$ cat config.mk
export PLATFORM = asap7
export DESIGN_NAME = lcd_pattern_gen_flat
export DESIGN_NICKNAME = d
export VERILOG_FILES = /design/src/rtl/lcd_pkg.sv /design/src/rtl/lcd_pattern_gen_if.sv /design/src/rtl/lcd_bar_thresh.sv /design/src/rtl/lcd_pattern_gen.sv /design/src/flat_wrapper.sv
export SDC_FILE = /design/constraint.sdc
export NUM_CORES = 1
export LEC_CHECK = 0
export ABC_AREA = 1
export BUFFER_PORTS_ARGS = -buffer_cell BUFx2_ASAP7_75t_R
export CAP_MARGIN = 20
export CORE_ASPECT_RATIO = 1.1
export CORE_UTILIZATION = 55
export CORNER = TC
export CTS_BUF_LIST = BUFx8_ASAP7_75t_R
export CTS_CLUSTER_SIZE = 8
export DETAILED_ROUTE_END_ITERATION = 10
export PLACE_DENSITY_LB_ADDON = 0.15
export REMOVE_ABC_BUFFERS = 1
export SETUP_SLACK_MARGIN = 50.0
export SYNTH_ARGS = -nofsm -noshare
export SYNTH_HDL_FRONTEND = slang
export SYNTH_HIERARCHICAL = 1
export SYNTH_MINIMUM_KEEP_SIZE = 0
export SYNTH_SLANG_ARGS = --single-unit
$ cat constraint.sdc
# times in ps, capacitances in fF
create_clock -name lcd_pclk -period 1490 [get_ports lcd_pclk]
set_input_delay 74.5 -clock lcd_pclk [delete_from_list [all_inputs] [get_ports lcd_pclk]]
set_output_delay 74.5 -clock lcd_pclk [all_outputs]
set_load 2 [all_outputs]
$ cat src/rtl/lcd_pkg.sv
// Shared types and constants for the LCD test-pattern engine:
// pattern modes, threshold FSM states, widths and the colour-bar palette.
package lcd_pkg;

  localparam int RGB_W = 24;
  localparam int POS_W = 11;

  typedef enum logic [2:0] {
    MODE_VBAR   = 3'd0,
    MODE_HBAR   = 3'd1,
    MODE_CHECK  = 3'd2,
    MODE_GRAY   = 3'd3,
    MODE_SCROLL = 3'd4,
    MODE_SOLID  = 3'd5,
    MODE_RSVD   = 3'd6,
    MODE_OFF    = 3'd7
  } mode_t;

  typedef enum logic {
    CALC_IDLE = 1'b0,
    CALC_RUN  = 1'b1
  } calc_state_t;

  localparam logic [RGB_W-1:0] PAL_WHITE   = 24'hFFFFFF;
  localparam logic [RGB_W-1:0] PAL_YELLOW  = 24'hFFFF00;
  localparam logic [RGB_W-1:0] PAL_CYAN    = 24'h00FFFF;
  localparam logic [RGB_W-1:0] PAL_GREEN   = 24'h00FF00;
  localparam logic [RGB_W-1:0] PAL_MAGENTA = 24'hFF00FF;
  localparam logic [RGB_W-1:0] PAL_RED     = 24'hFF0000;
  localparam logic [RGB_W-1:0] PAL_BLUE    = 24'h0000FF;
  localparam logic [RGB_W-1:0] PAL_BLACK   = 24'h000000;

  function automatic logic [RGB_W-1:0] bar_color(input logic [2:0] idx);
    logic [RGB_W-1:0] c;
    case (idx)
      3'd0:    c = PAL_WHITE;
      3'd1:    c = PAL_YELLOW;
      3'd2:    c = PAL_CYAN;
      3'd3:    c = PAL_GREEN;
      3'd4:    c = PAL_MAGENTA;
      3'd5:    c = PAL_RED;
      3'd6:    c = PAL_BLUE;
      default: c = PAL_BLACK;
    endcase
    return c;
  endfunction

  // Bar index = how many of the seven thresholds lie at or below pos.
  function automatic logic [2:0] bar_index(input logic [7:1][POS_W-1:0] thr,
                                           input logic [POS_W:0] pos);
    logic [2:0] n;
    n = '0;
    for (int i = 1; i < 8; i++) begin
      if ({1'b0, thr[i]} <= pos) n = n + 3'd1;
    end
    return n;
  endfunction

endpackage

$ cat src/rtl/lcd_pattern_gen_if.sv
// Pixel-stream bundle between lcd_drive (master) and the pattern generator (slave).
interface lcd_pattern_gen_if;
  import lcd_pkg::*;

  // No valid/ready: the master presents a position every lcd_pclk cycle and
  // pixel_data for that position appears exactly two cycles later.
  logic              frame_sync;
  logic [2:0]        mode_sel;
  logic [POS_W-1:0]  pixel_xpos;
  logic [POS_W-1:0]  pixel_ypos;
  logic [POS_W-1:0]  h_disp;
  logic [POS_W-1:0]  v_disp;
  logic [RGB_W-1:0]  pixel_data;
  logic [15:0]       frame_cnt;
  logic              calc_busy;
  calc_state_t       calc_state;

  modport master (
    output frame_sync, mode_sel, pixel_xpos, pixel_ypos, h_disp, v_disp,
    input  pixel_data, frame_cnt, calc_busy, calc_state
  );

  modport slave (
    input  frame_sync, mode_sel, pixel_xpos, pixel_ypos, h_disp, v_disp,
    output pixel_data, frame_cnt, calc_busy, calc_state
  );
endinterface

$ cat src/rtl/lcd_bar_thresh.sv
// Dual-lane bar threshold accumulator: after each start it builds
// thr[k] = k*step for k=1..7 in x and y, one step per cycle.
module lcd_bar_thresh
  import lcd_pkg::*;
(
  input  logic                  clk,
  input  logic                  rst,
  input  logic                  start,
  input  logic [POS_W-1:0]      step_x,
  input  logic [POS_W-1:0]      step_y,
  output logic [7:1][POS_W-1:0] thr_x,
  output logic [7:1][POS_W-1:0] thr_y,
  output logic                  busy,
  output calc_state_t           state
);

  calc_state_t          state_nxt;
  logic [2:0]           k, k_nxt;
  logic [POS_W-1:0]     bw_q, bh_q;
  logic [7:0][POS_W-1:0] acc_x, acc_y;

  always_ff @(posedge clk) begin
    if (rst) begin
      state <= CALC_IDLE;
      k     <= 3'd1;
      bw_q  <= '0;
      bh_q  <= '0;
      acc_x <= '0;
      acc_y <= '0;
    end else begin
      state <= state_nxt;
      k     <= k_nxt;
      if (start) begin
        bw_q <= step_x;
        bh_q <= step_y;
      end
      // acc[0] stays zero so step 1 needs no special case.
      if (state == CALC_RUN) begin
        acc_x[k] <= acc_x[k - 3'd1] + bw_q;
        acc_y[k] <= acc_y[k - 3'd1] + bh_q;
      end
    end
  end

  always_comb begin
    state_nxt = state;
    k_nxt     = k;
    if (start) begin
      state_nxt = CALC_RUN;
      k_nxt     = 3'd1;
    end else begin
      case (state)
        CALC_RUN: begin
          if (k == 3'd7) state_nxt = CALC_IDLE;
          else           k_nxt     = k + 3'd1;
        end
        default: ;
      endcase
    end
  end

  assign busy  = (state == CALC_RUN);
  assign thr_x = acc_x[7:1];
  assign thr_y = acc_y[7:1];

endmodule

$ cat src/rtl/lcd_pattern_gen.sv
// Frame-synchronous test-pattern generator feeding lcd_drive; returns
// pixel_data two lcd_pclk cycles after the position is presented.
module lcd_pattern_gen
  import lcd_pkg::*;
#(
  parameter int               SCROLL_STEP = 4,
  parameter logic [RGB_W-1:0] SOLID_RGB   = 24'h0000FF,
  parameter int               CHK_BIT     = 5
) (
  input  logic            lcd_pclk,
  input  logic            rst,
  lcd_pattern_gen_if.slave bus
);

  logic                  fs_q;
  logic                  fb;
  mode_t                 mode_q;
  logic [POS_W-1:0]      scroll;
  logic [POS_W:0]        scroll_sum, scroll_nxt;
  logic [15:0]           frame_cnt;
  logic [7:1][POS_W-1:0] thr_x, thr_y;
  logic                  calc_busy;
  calc_state_t           calc_state;

  logic [POS_W:0]        ex_sum, ex;
  logic [2:0]            s1_bx, s1_by;
  logic                  s1_oor, s1_chk;
  logic [7:0]            s1_gray;
  mode_t                 s1_mode;
  logic [RGB_W-1:0]      pix_nxt, pixel_data;

  // fs_q is the registered copy, so fb is high for exactly one cycle per rise.
  assign fb = bus.frame_sync & ~fs_q;

  assign scroll_sum = {1'b0, scroll} + (POS_W+1)'(SCROLL_STEP);
  assign scroll_nxt = (scroll_sum >= {1'b0, bus.h_disp}) ?
                      scroll_sum - {1'b0, bus.h_disp} : scroll_sum;

  always_ff @(posedge lcd_pclk) begin
    if (rst) begin
      fs_q      <= 1'b0;
      mode_q    <= MODE_VBAR;
      scroll    <= '0;
      frame_cnt <= '0;
    end else begin
      fs_q <= bus.frame_sync;
      if (fb) begin
        mode_q    <= mode_t'(bus.mode_sel);
        frame_cnt <= frame_cnt + 16'd1;
        scroll    <= scroll_nxt[POS_W-1:0];
      end
    end
  end

  lcd_bar_thresh u_thresh (
    .clk    (lcd_pclk),
    .rst    (rst),
    .start  (fb),
    .step_x ({3'b000, bus.h_disp[POS_W-1:3]}),
    .step_y ({3'b000, bus.v_disp[POS_W-1:3]}),
    .thr_x  (thr_x),
    .thr_y  (thr_y),
    .busy   (calc_busy),
    .state  (calc_state)
  );

  // Scroll offset wraps around the active width with a single subtraction.
  assign ex_sum = {1'b0, bus.pixel_xpos} +
                  ((mode_q == MODE_SCROLL) ? {1'b0, scroll} : '0);
  assign ex     = (ex_sum >= {1'b0, bus.h_disp}) ? ex_sum - {1'b0, bus.h_disp} : ex_sum;

  always_ff @(posedge lcd_pclk) begin
    if (rst) begin
      s1_bx   <= '0;
      s1_by   <= '0;
      s1_oor  <= 1'b0;
      s1_chk  <= 1'b0;
      s1_gray <= '0;
      s1_mode <= MODE_VBAR;
    end else begin
      s1_bx   <= bar_index(thr_x, ex);
      s1_by   <= bar_index(thr_y, {1'b0, bus.pixel_ypos});
      s1_oor  <= (bus.pixel_xpos >= bus.h_disp) || (bus.pixel_ypos >= bus.v_disp);
      s1_chk  <= bus.pixel_xpos[CHK_BIT] ^ bus.pixel_ypos[CHK_BIT];
      s1_gray <= bus.pixel_xpos[9:2];
      s1_mode <= mode_q;
    end
  end

  always_comb begin
    pix_nxt = PAL_BLACK;
    if (!s1_oor) begin
      case (s1_mode)
        MODE_VBAR:   pix_nxt = bar_color(s1_bx);
        MODE_HBAR:   pix_nxt = bar_color(s1_by);
        MODE_CHECK:  pix_nxt = s1_chk ? PAL_WHITE : PAL_BLACK;
        MODE_GRAY:   pix_nxt = {3{s1_gray}};
        MODE_SCROLL: pix_nxt = bar_color(s1_bx);
        MODE_SOLID:  pix_nxt = SOLID_RGB;
        default:     pix_nxt = PAL_BLACK;
      endcase
    end
  end

  always_ff @(posedge lcd_pclk) begin
    if (rst) pixel_data <= '0;
    else     pixel_data <= pix_nxt;
  end

  assign bus.pixel_data = pixel_data;
  assign bus.frame_cnt  = frame_cnt;
  assign bus.calc_busy  = calc_busy;
  assign bus.calc_state = calc_state;

endmodule

$ cat src/flat_wrapper.sv
// flat-port wrapper written by rule: the top's interface ports become plain ports
module lcd_pattern_gen_flat import lcd_pkg::*;
#(
  parameter int               SCROLL_STEP = 4,
  parameter logic [RGB_W-1:0] SOLID_RGB   = 24'h0000FF,
  parameter int               CHK_BIT     = 5
)
  (lcd_pclk, rst, bus_frame_sync, bus_mode_sel, bus_pixel_xpos, bus_pixel_ypos, bus_h_disp, bus_v_disp, bus_pixel_data, bus_frame_cnt, bus_calc_busy, bus_calc_state);
  lcd_pattern_gen_if bus_i ();
  input  logic lcd_pclk;
  input  logic rst;
  input wire logic [$bits(bus_i.frame_sync)-1:0] bus_frame_sync;
  input wire logic [$bits(bus_i.mode_sel)-1:0] bus_mode_sel;
  input wire logic [$bits(bus_i.pixel_xpos)-1:0] bus_pixel_xpos;
  input wire logic [$bits(bus_i.pixel_ypos)-1:0] bus_pixel_ypos;
  input wire logic [$bits(bus_i.h_disp)-1:0] bus_h_disp;
  input wire logic [$bits(bus_i.v_disp)-1:0] bus_v_disp;
  output wire logic [$bits(bus_i.pixel_data)-1:0] bus_pixel_data;
  output wire logic [$bits(bus_i.frame_cnt)-1:0] bus_frame_cnt;
  output wire logic [$bits(bus_i.calc_busy)-1:0] bus_calc_busy;
  output wire logic [$bits(bus_i.calc_state)-1:0] bus_calc_state;
  assign bus_i.frame_sync = bus_frame_sync;
  assign bus_i.mode_sel = bus_mode_sel;
  assign bus_i.pixel_xpos = bus_pixel_xpos;
  assign bus_i.pixel_ypos = bus_pixel_ypos;
  assign bus_i.h_disp = bus_h_disp;
  assign bus_i.v_disp = bus_v_disp;
  assign bus_pixel_data = bus_i.pixel_data;
  assign bus_frame_cnt = bus_i.frame_cnt;
  assign bus_calc_busy = bus_i.calc_busy;
  assign bus_calc_state = bus_i.calc_state;
  lcd_pattern_gen #(.SCROLL_STEP(SCROLL_STEP), .SOLID_RGB(SOLID_RGB), .CHK_BIT(CHK_BIT)) u_core (.lcd_pclk(lcd_pclk), .rst(rst), .bus(bus_i));
endmodule
==> results.sh, run 1 <==
export IMPL_maxSlewViolCount=0
export IMPL_grt_start_max_net_pins=145
export IMPL_synth_comb_area_leader="compound AO/OA/AOI/OAI gates"
export IMPL_reg2reg_from="u_core/mode_q[2]"
export IMPL_path_clk_slew_ps=14
export IMPL_fmax_mhz=890
export IMPL_min_from="bus_frame_sync"
export IMPL_wl_per_cell_um=2.76
export IMPL_numCtsBuffers=40
export IMPL_start_util_pct=55.4
export IMPL_htree_levels=2
export IMPL_antennaDiodeCount=0
export IMPL_num_rows=98
export IMPL_synthAdderAreaFrac_pct=0.983
export IMPL_clkSinkCount=276
export IMPL_hold_viol=0
export IMPL_fin_setup_tns_ps=0
export IMPL_max_slew_worst_pin_slew_ps=281
export IMPL_required_ps=1555
export IMPL_vias=26200
export IMPL_ant_nets=0
export IMPL_maxCapViolCount=0
export IMPL_dieArea_um2=747
export IMPL_critical_path_max_stage_delay_ps=117
export IMPL_drive_gt1_share_pct=19.5
export IMPL_synth_top_area_share_pct=22.8
export IMPL_synth_async_reset_ratio_pct=0
export IMPL_cp_num_buf_inv=4
export IMPL_criticalPathCategory="reg2reg"
export IMPL_place_congestion=0.631
export IMPL_synthDistinctLibCells=44
export IMPL_holdPathEnd="u_core/fs_q"
export IMPL_synth_common_cells="INVx1, AOI21x1, NOR2x1"
export IMPL_avgViaCountPerCell=8.10
export IMPL_cpMaxStageDelayCell="FAx1"
export IMPL_ctsHoldBuffers=0
export IMPL_track_usage_pct=14.2
export IMPL_period_share_pct=75.4
export IMPL_worstSetupStartpointType="flip-flop"
export IMPL_yosysMostFrequentCell="INVx1"
export IMPL_cts_tree="built"
export IMPL_drtIter0Drc=419
export IMPL_peakVddDrop_mv=0.774
export IMPL_slew_headroom_pct=12.2
export IMPL_finClkSkew_ps=7.00
export IMPL_synth_area_leaders="DFFHQNx1, AOI21x1, NOR2x1"
export IMPL_final_net_count=3099
export IMPL_crit_path_end_kind="flip-flop"
export IMPL_hp_class="in2reg"
export IMPL_period_needed_ps=1124
export IMPL_setup_viol=0
export IMPL_hpwl_um=6620
export IMPL_postSynthCellCount=3176
export IMPL_synth_compound_area_share_pct=34.3
export IMPL_r2r_end="u_core/s1_bx[1]"
export IMPL_placed_cell_area_um2=345
export IMPL_ys_flop_type="DFFHQNx1"
export IMPL_areaGrowthSynthToFinish_pct=-0.0910
export IMPL_yosysSeqAreaShare_pct=22.8
export IMPL_avgSynthCellArea_um2=0.111
export IMPL_dieHeight_um=28.6
export IMPL_fillers=3464
export IMPL_port_buffers=91
export IMPL_r2r_slack_ps=366
export IMPL_p_leak_nw=307
export IMPL_yosysWarnings=34
export IMPL_path_delay_family="compound AO/OA/AOI/OAI gates"
export IMPL_coreArea_um2=637
export IMPL_fin_area_um2=353
export IMPL_status="completed"
export IMPL_cts_root_buf="BUFx8"
export IMPL_io_pins=92
export IMPL_p_per_area_nw_per_um2=1720
export IMPL_rsz0062_at_grt="no"
export IMPL_syn_area_um2=353
export IMPL_synthSimpleGateAreaFrac_pct=24.4
export IMPL_finalWirelength_um=8930
export IMPL_cts_repair_resize_count=0
export IMPL_crit_top_cell="OAI21x1"
export IMPL_overflow=0
export IMPL_grt_pass1_vias=24000
export IMPL_grt_pass1_wl_um=13200
export IMPL_drc=0
export IMPL_post_cts_setup_buffers=0
export IMPL_synth_largest_area_cell="DFFHQNx1"
export IMPL_die_x_um=26.2
export IMPL_hold_depth=2
export IMPL_drt_first_pass_iters=4
export IMPL_critical_path_arrival_ps=1189
export IMPL_synth_seq_cells=276
export IMPL_synth_xor_xnor_area_share_pct=4.33
export IMPL_clk_path_buf_depth=3
export IMPL_critPathMaxFanout=13
export IMPL_insertion_delay_ps=87
export IMPL_rr_worst_depth=27
[layout make-up]
class,count,area [um2],share of cell area [%]
Clock inverter,5,0.583,0.165
Timing Repair Buffer,112,8.63,2.45
Tie cell,6,0.262,0.0744
Inverter,545,24.1,6.84
Clock buffer,41,7.17,2.03
Tap cell,196,5.72,1.62
Multi-Input combinational cell,2060,226,64.0
Sequential cell,276,80.5,22.8
[flip-flops by register name, summed over array words and instances (netlist names)]
name / count
u_core/u_thresh/k: 3
u_core/s1_bx: 3
u_core/u_thresh/acc_x: 11
u_core/bus.frame_cnt: 16
u_core/s1_by: 3
u_core/s1_gray: 8
u_core/bus.pixel_data: 24
u_core/u_thresh/thr_x: 77
u_core/u_thresh/bw_q: 11
u_core/fs_q: 1
u_core/s1_oor: 1
u_core/u_thresh/busy: 1
u_core/u_thresh/thr_y: 77
u_core/mode_q: 3
u_core/scroll: 11
u_core/u_thresh/bh_q: 11
u_core/u_thresh/acc_y: 11
u_core/s1_mode: 3
u_core/s1_chk: 1
[layer usage]
layer | routed length (um) | track usage (%)
M2 | 2990 | 29.4
M3 | 4810 | 32.5
M4 | 808 | 2.75
M5 | 318 | 3.48
M6 | 2 | 0.0252
M7 | 3 | 0.0518
[per-stage QoR]
stage,total power [W],std cells,util [%],setup slack [ps],hold slack (ps)
2_1_floorplan,0.000402,2887,-,478,64.3
3_3_place_gp,0.000434,3195,54.1,410,65.9
3_5_place_dp,0.000437,3195,54.1,387,66.0
4_1_cts,0.000607,3241,55.3,379,5.86
5_1_grt,0.000623,3241,55.3,319,5.46
6_report,0.000607,3241,55.3,366,11.1
[how the worst max path moves through the flow]
| stage | from | endpoint | depth (start not counted) |
|---|---|---|---|
| finish | u_core/mode_q[2] | u_core/s1_bx[1] | 27 |
| global route | u_core/mode_q[2] | u_core/s1_bx[1] | 29 |
| CTS | u_core/mode_q[2] | u_core/s1_bx[1] | 29 |
| detailed placement | u_core/mode_q[2] | u_core/s1_bx[1] | 29 |
| global placement | u_core/mode_q[2] | u_core/s1_bx[1] | 29 |
| floorplan | u_core/mode_q[2] | u_core/s1_bx[1] | 29 |
[logic make-up after synthesis]
| logic type | Yosys count |
|---|---|
| compound gates | 1090 |
| simple gates | 853 |
| buf+inv | 839 |
| flops | 276 |
| xor+xnor | 95 |
| fa+ha+maj | 22 |
| other cells | 1 |
[power breakdown]
group	total [W]	leakage, nW	switching (W)	internal (W)
clock network	0.000175	10.2	0.0000806	0.0000941
registers	0.000238	61.1	0.00000529	0.000232
logic	0.000194	236	0.000128	0.0000658
[cell usage in the layout, fill, tap and decap left out, types with 21 or more instances in the layout]
cell      instances
XOR2x2           73
AND2x2           89
OA211x2          21
AOI22x1          61
NAND2x1         198
NAND3x1          60
NOR2x1          295
BUFx8            41
OR4x1            23
DFFHQNx1        276
AOI21x1         375
BUFx2            90
OA21x2          159
OAI21x1         181
OR3x1            23
AO21x1          247
NOR3x1           47
INVx1           534
AND3x1           56
(Power assumes the default switching activity.)
==> run 2: changes to the inputs <==
--- a/config.mk
+++ b/config.mk
@@ -5,7 +5,7 @@
 export SDC_FILE = /design/constraint.sdc
 export NUM_CORES = 1
 export LEC_CHECK = 0
-export ABC_AREA = 1
+export ABC_AREA = 0
 export BUFFER_PORTS_ARGS = -buffer_cell BUFx2_ASAP7_75t_R
 export CAP_MARGIN = 20
 export CORE_ASPECT_RATIO = 1.1
==> constraint.sdc (replaced) <==
# times in ps, capacitances in fF
create_clock -name lcd_pclk -period 1140 [get_ports lcd_pclk]
set_input_delay 57 -clock lcd_pclk [delete_from_list [all_inputs] [get_ports lcd_pclk]]
set_output_delay 57 -clock lcd_pclk [all_outputs]
set_load 2 [all_outputs]
==> run 2 against run 1 <==
Hold slack got worse by 3.2 ps. Combinational power is 40% higher. Flip-flop and latch count unchanged. Die area fell by 2.8%. Critical path depth shrank 4. Cell area shrank 4.3%. Highest routed layer is now M5. Global-route usage is 0.64 points lower. Clock power up 36%. Routed wire length down 5.5%. Register-to-register slack worse by 280 ps. Maximum frequency increased by 7.0%. The flow now finishes with violations (max-slew violations).
==> results.sh, run 2 <==
export IMPL_track_usage_pct=13.5
export IMPL_critical_path_arrival_ps=1131
export IMPL_critPathMaxFanout=21
export IMPL_drtIter0Drc=747
export IMPL_place_congestion=0.640
export IMPL_grt_start_max_net_pins=157
export IMPL_grt_pass1_vias=22500
export IMPL_final_net_count=2752
export IMPL_p_leak_nw=312
export IMPL_max_slew_worst_pin_slew_ps=368
export IMPL_layout_common_cells="INVx1, OA211x2, DFFHQNx1"
export IMPL_finalWirelength_um=8440
export IMPL_setup_slack_ps=90.3
export IMPL_place_worst_setup_slack_ps=101
export IMPL_yosysWarnings=34
export IMPL_synth_area_leaders="DFFHQNx1, OA211x2, NAND2x1"
export IMPL_avgViaCountPerCell=8.87
export IMPL_htree_levels=2
export IMPL_synthDistinctLibCells=53
export IMPL_clkSinkCount=276
export IMPL_rsz0062_at_grt="no"
export IMPL_path_clk_slew_ps=14
export IMPL_dieArea_um2=727
export IMPL_die_x_um=25.8
export IMPL_fin_setup_tns_ps=0
export IMPL_num_rows=96
export IMPL_maxSlewViolCount=95
export IMPL_coreArea_um2=616
export IMPL_yosysSeqAreaShare_pct=23.5
export IMPL_synth_top_area_share_pct=23.5
export IMPL_fin_area_um2=337
export IMPL_insertion_delay_ps=86
export IMPL_synth_async_reset_ratio_pct=0
export IMPL_yosysMostFrequentCell="INVx1"
export IMPL_power_switching_w=0.000268
export IMPL_synth_largest_area_cell="DFFHQNx1"
export IMPL_start_util_pct=55.6
export IMPL_hold_depth=2
export IMPL_switching_share_pct=32.5
export IMPL_synth_common_cells="INVx1, BUFx2, OA211x2"
export IMPL_status="finished, violations left"
export IMPL_required_ps=1221
export IMPL_cts_root_buf="BUFx8"
export IMPL_port_buffers=91
export IMPL_postSynthCellCount=2881
export IMPL_holdWs_ps=7.97
export IMPL_drt_first_pass_iters=4
export IMPL_fmax_mhz=953
export IMPL_ant_nets=0
export IMPL_overflow=0
export IMPL_pwr_share_comb_pct=32.9
export IMPL_period_needed_ps=1050
export IMPL_numCtsBuffers=41
export IMPL_syn_area_um2=342
export IMPL_setup_viol=0
export IMPL_slew_headroom_pct=-15.1
export IMPL_ys_flop_type="DFFHQNx1"
export IMPL_wl_per_cell_um=2.91
export IMPL_seq_power_share_pct=38.2
export IMPL_grt_pass1_wl_um=12600
export IMPL_p_int_w=0.000557
export IMPL_finClkSkew_ps=5.53
export IMPL_hp_class="in2reg"
export IMPL_worstSetupStartpointType="flip-flop"
export IMPL_placed_cell_area_um2=329
export IMPL_crit_path_end_kind="flip-flop"
export IMPL_synth_seq_cells=276
export IMPL_vias=25700
export IMPL_maxCapViolCount=0
export IMPL_cts_tree="built"
export IMPL_clk_path_buf_depth=3
export IMPL_hold_viol=0
export IMPL_layout_commonest_cell="INVx1"
export IMPL_drc=0
export IMPL_violations="max-slew violations"
export IMPL_period_share_pct=92.1
export IMPL_rr_worst_depth=23
export IMPL_criticalPathCategory="reg2reg"
export IMPL_power_frac_clock_pct=28.8
export IMPL_dieHeight_um=28.2
export IMPL_avgSynthCellArea_um2=0.119
export IMPL_hpwl_um=6070
export IMPL_areaGrowthSynthToFinish_pct=-1.46
export IMPL_peakVddDrop_mv=0.827
export IMPL_drive_gt1_share_pct=40.5
export IMPL_io_pins=92
export IMPL_antennaDiodeCount=0
export IMPL_p_per_area_nw_per_um2=2450
==> run 2: cell types whose count changed in the layout (fill, tap and decap cells not counted), sizes merged, moves of 93 or more <==
cell | before | now
OA211 | 21 | 279
NOR2 | 309 | 70
INV | 549 | 334
OAI21 | 181 | 23
AOI21 | 375 | 21
XNOR2 | 20 | 124
AO21 | 247 | 154
==> run 2: kinds of logic after synthesis <==
| family | after synthesis | share of synthesized area, % |
|---|---|---|
| AO/OA/AOI/OAI | 775 | 27.5 |
| XOR/XNOR | 196 | 9.23 |
| adder cells (fa/ha/maj) | 109 | 4.35 |
| buffers and inverters | 662 | 12.1 |
| flip-flops | 276 | 23.5 |
| other | 1 | 0.0128 |
| AND/OR/NAND/NOR | 862 | 23.3 |
==> run 2: critical path, stage by stage, from the launching register on <==
cell      delay (ps)
DFFHQNx1          86
INVx5             25
AND3x1            34
AND3x1            33
FAx1              99
INVx1             45
AO221x1           44
AND4x1            39
OA31x2            37
AO21x1            30
AO31x2            49
AND5x1            48
OR4x1             88
OA22x2            45
AND4x1            39
AND5x2            44
AOI211x1          16
OA211x2           40
OA211x2           33
OR4x1             52
MAJx2             36
AOI211x1          17
XNOR2x2           39
AND2x4            18
==> run 2: cell type report <==
cell class	count	area (um2)
Multi-Input combinational cell	1942	220
Timing Repair Buffer	110	8.30
Clock buffer	42	7.35
Tap cell	192	5.60
Fill cell	3262	278
Inverter	317	14.0
Tie cell	6	0.262
Clock inverter	17	0.933
Sequential cell	276	80.5
==> run 2: metal layers <==
metal	wire length (um)	up-vias	track usage [%]
M3	3930	1801	26.2
M6	0	0	0
M4	955	179	3.02
M5	202	0	2.43
M2	3360	14300	34.2
M1	-	9497	-
M7	0	-	0
==> run 2: worst paths after layout <==
path	endpoint	startpoint	slack (ps)
setup / recovery	u_core/s1_bx[1]	u_core/mode_q[2]	90
hold / removal	u_core/u_thresh/bh_q[3]	bus_v_disp[6]	8
setup reg to reg	u_core/s1_bx[1]	u_core/mode_q[2]	90
hold reg to reg	u_core/bus.frame_cnt[8]	u_core/bus.frame_cnt[7]	70
==> run 2: stage by stage <==
| stage | total power [W] | utilization (%) | instances |
|---|---|---|---|
| 5_1_grt | 0.000849 | 54.8 | 2902 |
| 3_3_place_gp | 0.000589 | 53.4 | 2839 |
| 6_report | 0.000825 | 54.8 | 2902 |
| 3_5_place_dp | 0.000592 | 53.4 | 2839 |
| 2_1_floorplan | 0.000552 | - | 2541 |
| 4_1_cts | 0.000824 | 54.8 | 2899 |
==> run 2: power groups by stage <==
stage / combinational, W / clock [W] / sequential, W
floorplan: 0.000229 / 0 / 0.000324
global placement: 0.000266 / 0 / 0.000323
detailed placement: 0.000269 / 0 / 0.000324
CTS: 0.000269 / 0.000240 / 0.000315
global route: 0.000282 / 0.000251 / 0.000316
finish: 0.000272 / 0.000238 / 0.000315
==> run 2: repair_timing <==
| item | CTS | global route |
|---|---|---|
| gates resized for setup | 0 | 0 |
| endpoints found under the hold margin | 1 | 3 |
| setup buffers | 0 | 0 |
| hold buffers | 1 | 3 |
==> run 3: changes to the inputs <==
--- a/config.mk
+++ b/config.mk
@@ -14,7 +14,8 @@
 export CTS_BUF_LIST = BUFx8_ASAP7_75t_R
 export CTS_CLUSTER_SIZE = 8
 export DETAILED_ROUTE_END_ITERATION = 10
-export PLACE_DENSITY_LB_ADDON = 0.15
+export PLACE_DENSITY = 0.72
+export RECOVER_POWER = 100
 export REMOVE_ABC_BUFFERS = 1
 export SETUP_SLACK_MARGIN = 50.0
 export SYNTH_ARGS = -nofsm -noshare
==> run 3 against run 2 <==
The run ends with max-capacitance violations, max-slew violations unresolved. Clock power about the same. Maximum frequency down 3.3%. Routed wire length decreased by 2.2%. Largest power group unchanged.
==> results.sh, run 3 (synthesized netlist as in run 2, its figures left out) <==
export IMPL_use_m3_pct=26.5
export IMPL_drtIter0Drc=719
export IMPL_cts_repair_resize_count=0
export IMPL_grt_util_m4_pct=2.78
export IMPL_maxCapViolCount=2
export IMPL_p_leak_nw=312
export IMPL_drt_first_pass_iters=4
export IMPL_setup_viol=0
export IMPL_place_worst_setup_slack_ps=64.7
export IMPL_drive_gt1_share_pct=40.5
export IMPL_finClkSkew_ps=6.14
export IMPL_period_share_pct=95.2
export IMPL_fillers=3192
export IMPL_endpoint="u_core/s1_bx[1]"
export IMPL_status="finished, violations left"
export IMPL_start_util_pct=55.6
export IMPL_clkSinkCount=276
export IMPL_layout_common_cells="INVx1, OA211x2, DFFHQNx1"
export IMPL_dieArea_um2=727
export IMPL_num_rows=96
export IMPL_required_ps=1217
export IMPL_cp_startpoint="u_core/mode_q[2]"
export IMPL_insertion_delay_ps=86
export IMPL_r2r_end="u_core/s1_bx[1]"
export IMPL_criticalPathCategory="reg2reg"
export IMPL_port_buffers=91
export IMPL_vias=25900
export IMPL_use_m2_pct=31.8
export IMPL_rsz0062_at_grt="no"
export IMPL_r2r_slack_ps=55
export IMPL_numCtsBuffers=40
export IMPL_antennaDiodeCount=0
export IMPL_violations="max-capacitance violations, max-slew violations"
export IMPL_rr_worst_depth=25
export IMPL_hp_class="in2reg"
export IMPL_fin_setup_tns_ps=0
export IMPL_avgViaCountPerCell=8.92
export IMPL_fmax_mhz=921
export IMPL_period_needed_ps=1085
export IMPL_hpwl_um=5970
export IMPL_cts_root_buf="BUFx8"
export IMPL_dieHeight_um=28.2
export IMPL_layout_commonest_cell="INVx1"
export IMPL_areaGrowthSynthToFinish_pct=-1.43
export IMPL_grt_start_max_net_pins=113
export IMPL_p_per_area_nw_per_um2=2440
export IMPL_critPathMaxFanout=17
export IMPL_coreArea_um2=616
export IMPL_finalWirelength_um=8260
export IMPL_final_net_count=2756
export IMPL_drc=0
export IMPL_max_slew_worst_pin_slew_ps=460
export IMPL_fin_util_pct=54.8
export IMPL_grt_pass1_wl_um=12300
export IMPL_io_pins=92
export IMPL_clk_path_buf_depth=3
export IMPL_hold_viol=0
export IMPL_grt_pass1_vias=22400
export IMPL_slew_headroom_pct=-43.6
export IMPL_crit_path_end_kind="flip-flop"
export IMPL_ant_nets=0
export IMPL_peakVddDrop_mv=0.923
export IMPL_place_congestion=0.634
export IMPL_overflow=0
export IMPL_worstSetupStartpointType="flip-flop"
export IMPL_path_clk_slew_ps=14
export IMPL_die_x_um=25.8
export IMPL_track_usage_pct=13.1
export IMPL_wl_per_cell_um=2.84
export IMPL_setup_slack_ps=54.6
export IMPL_maxSlewViolCount=155
export IMPL_reg2reg_from="u_core/mode_q[2]"
export IMPL_cts_tree="built"
export IMPL_critical_path_arrival_ps=1163
export IMPL_htree_levels=2
export IMPL_holdWs_ps=8.02
export IMPL_gr_max_usage_layer="M2"
==> run 3: changes by cell type in the layout (fill, tap and decap cells not counted), moves of 2 or more <==
cell and delta:
BUFx3 +6, INVx5 -2, INVx2 -2, INVx3 -2
==> run 3: worst max-delay path, stage by stage (launching register included) <==
cell,delay (ps)
DFFHQNx1,78
INVx1,50
AND3x1,81
AND3x1,43
FAx1,30
INVx1,26
AND5x1,44
OR4x1,29
AO31x2,29
XNOR2x2,46
OR2x2,36
NAND2x1,26
OA31x2,38
OR3x1,52
AND3x1,73
OR2x2,50
XOR2x1,26
AND4x1,39
AND3x1,35
NOR3x1,29
OA211x2,48
OR4x1,49
MAJx2,36
AOI211x1,18
XNOR2x2,39
AND2x4,18
==> run 3: worst min-delay path by stage <==
stage,start,to,depth (start not counted)
5_1_grt,bus_v_disp[6],u_core/u_thresh/bh_q[3],2
2_1_floorplan,rst,u_core/u_thresh/busy,1
3_5_place_dp,u_core/bus.frame_cnt[14],u_core/bus.frame_cnt[14],2
6_report,bus_v_disp[6],u_core/u_thresh/bh_q[3],2
4_1_cts,bus_pixel_xpos[3],u_core/s1_gray[1],2
3_3_place_gp,u_core/bus.frame_cnt[14],u_core/bus.frame_cnt[14],2
==> run 3: timing repair <==
item	4_1_cts	5_1_grt
endpoints found under the setup margin	0	2
endpoints found under the hold margin	1	0
hold buffers	1	0
setup buffers	0	6
==> run 3: layout make-up <==
type	instances	area [um2]	share of cell area, %
Multi-Input combinational cell	1942	220	65.3
Sequential cell	276	80.5	23.9
Inverter	317	13.9	4.12
Timing Repair Buffer	115	8.75	2.59
Clock buffer	43	7.52	2.23
Tap cell	192	5.60	1.66
Clock inverter	11	0.525	0.155
Tie cell	6	0.262	0.0777
==> run 3: per-layer routing <==
layer	vias up	wire (um)
M5	2	225
M3	1911	3960
M2	14300	3110
M4	188	961
M1	9507	-
M6	0	0
M7	-	0
==> run 3: power by group <==
group | switching [W] | internal (W)
clock network | 0.000106 | 0.000129
logic | 0.000147 | 0.000127
registers | 0.0000111 | 0.000304
total | 0.000264 | 0.000560
==> run 3: per-stage QoR <==
stage / cells / cell area [um2] / total power (W)
floorplan: 2541 / 315 / 0.000552
global placement: 2841 / 329 / 0.000588
detailed placement: 2841 / 329 / 0.000592
CTS: 2896 / 337 / 0.000821
global route: 2902 / 338 / 0.000846
finish: 2902 / 338 / 0.000824
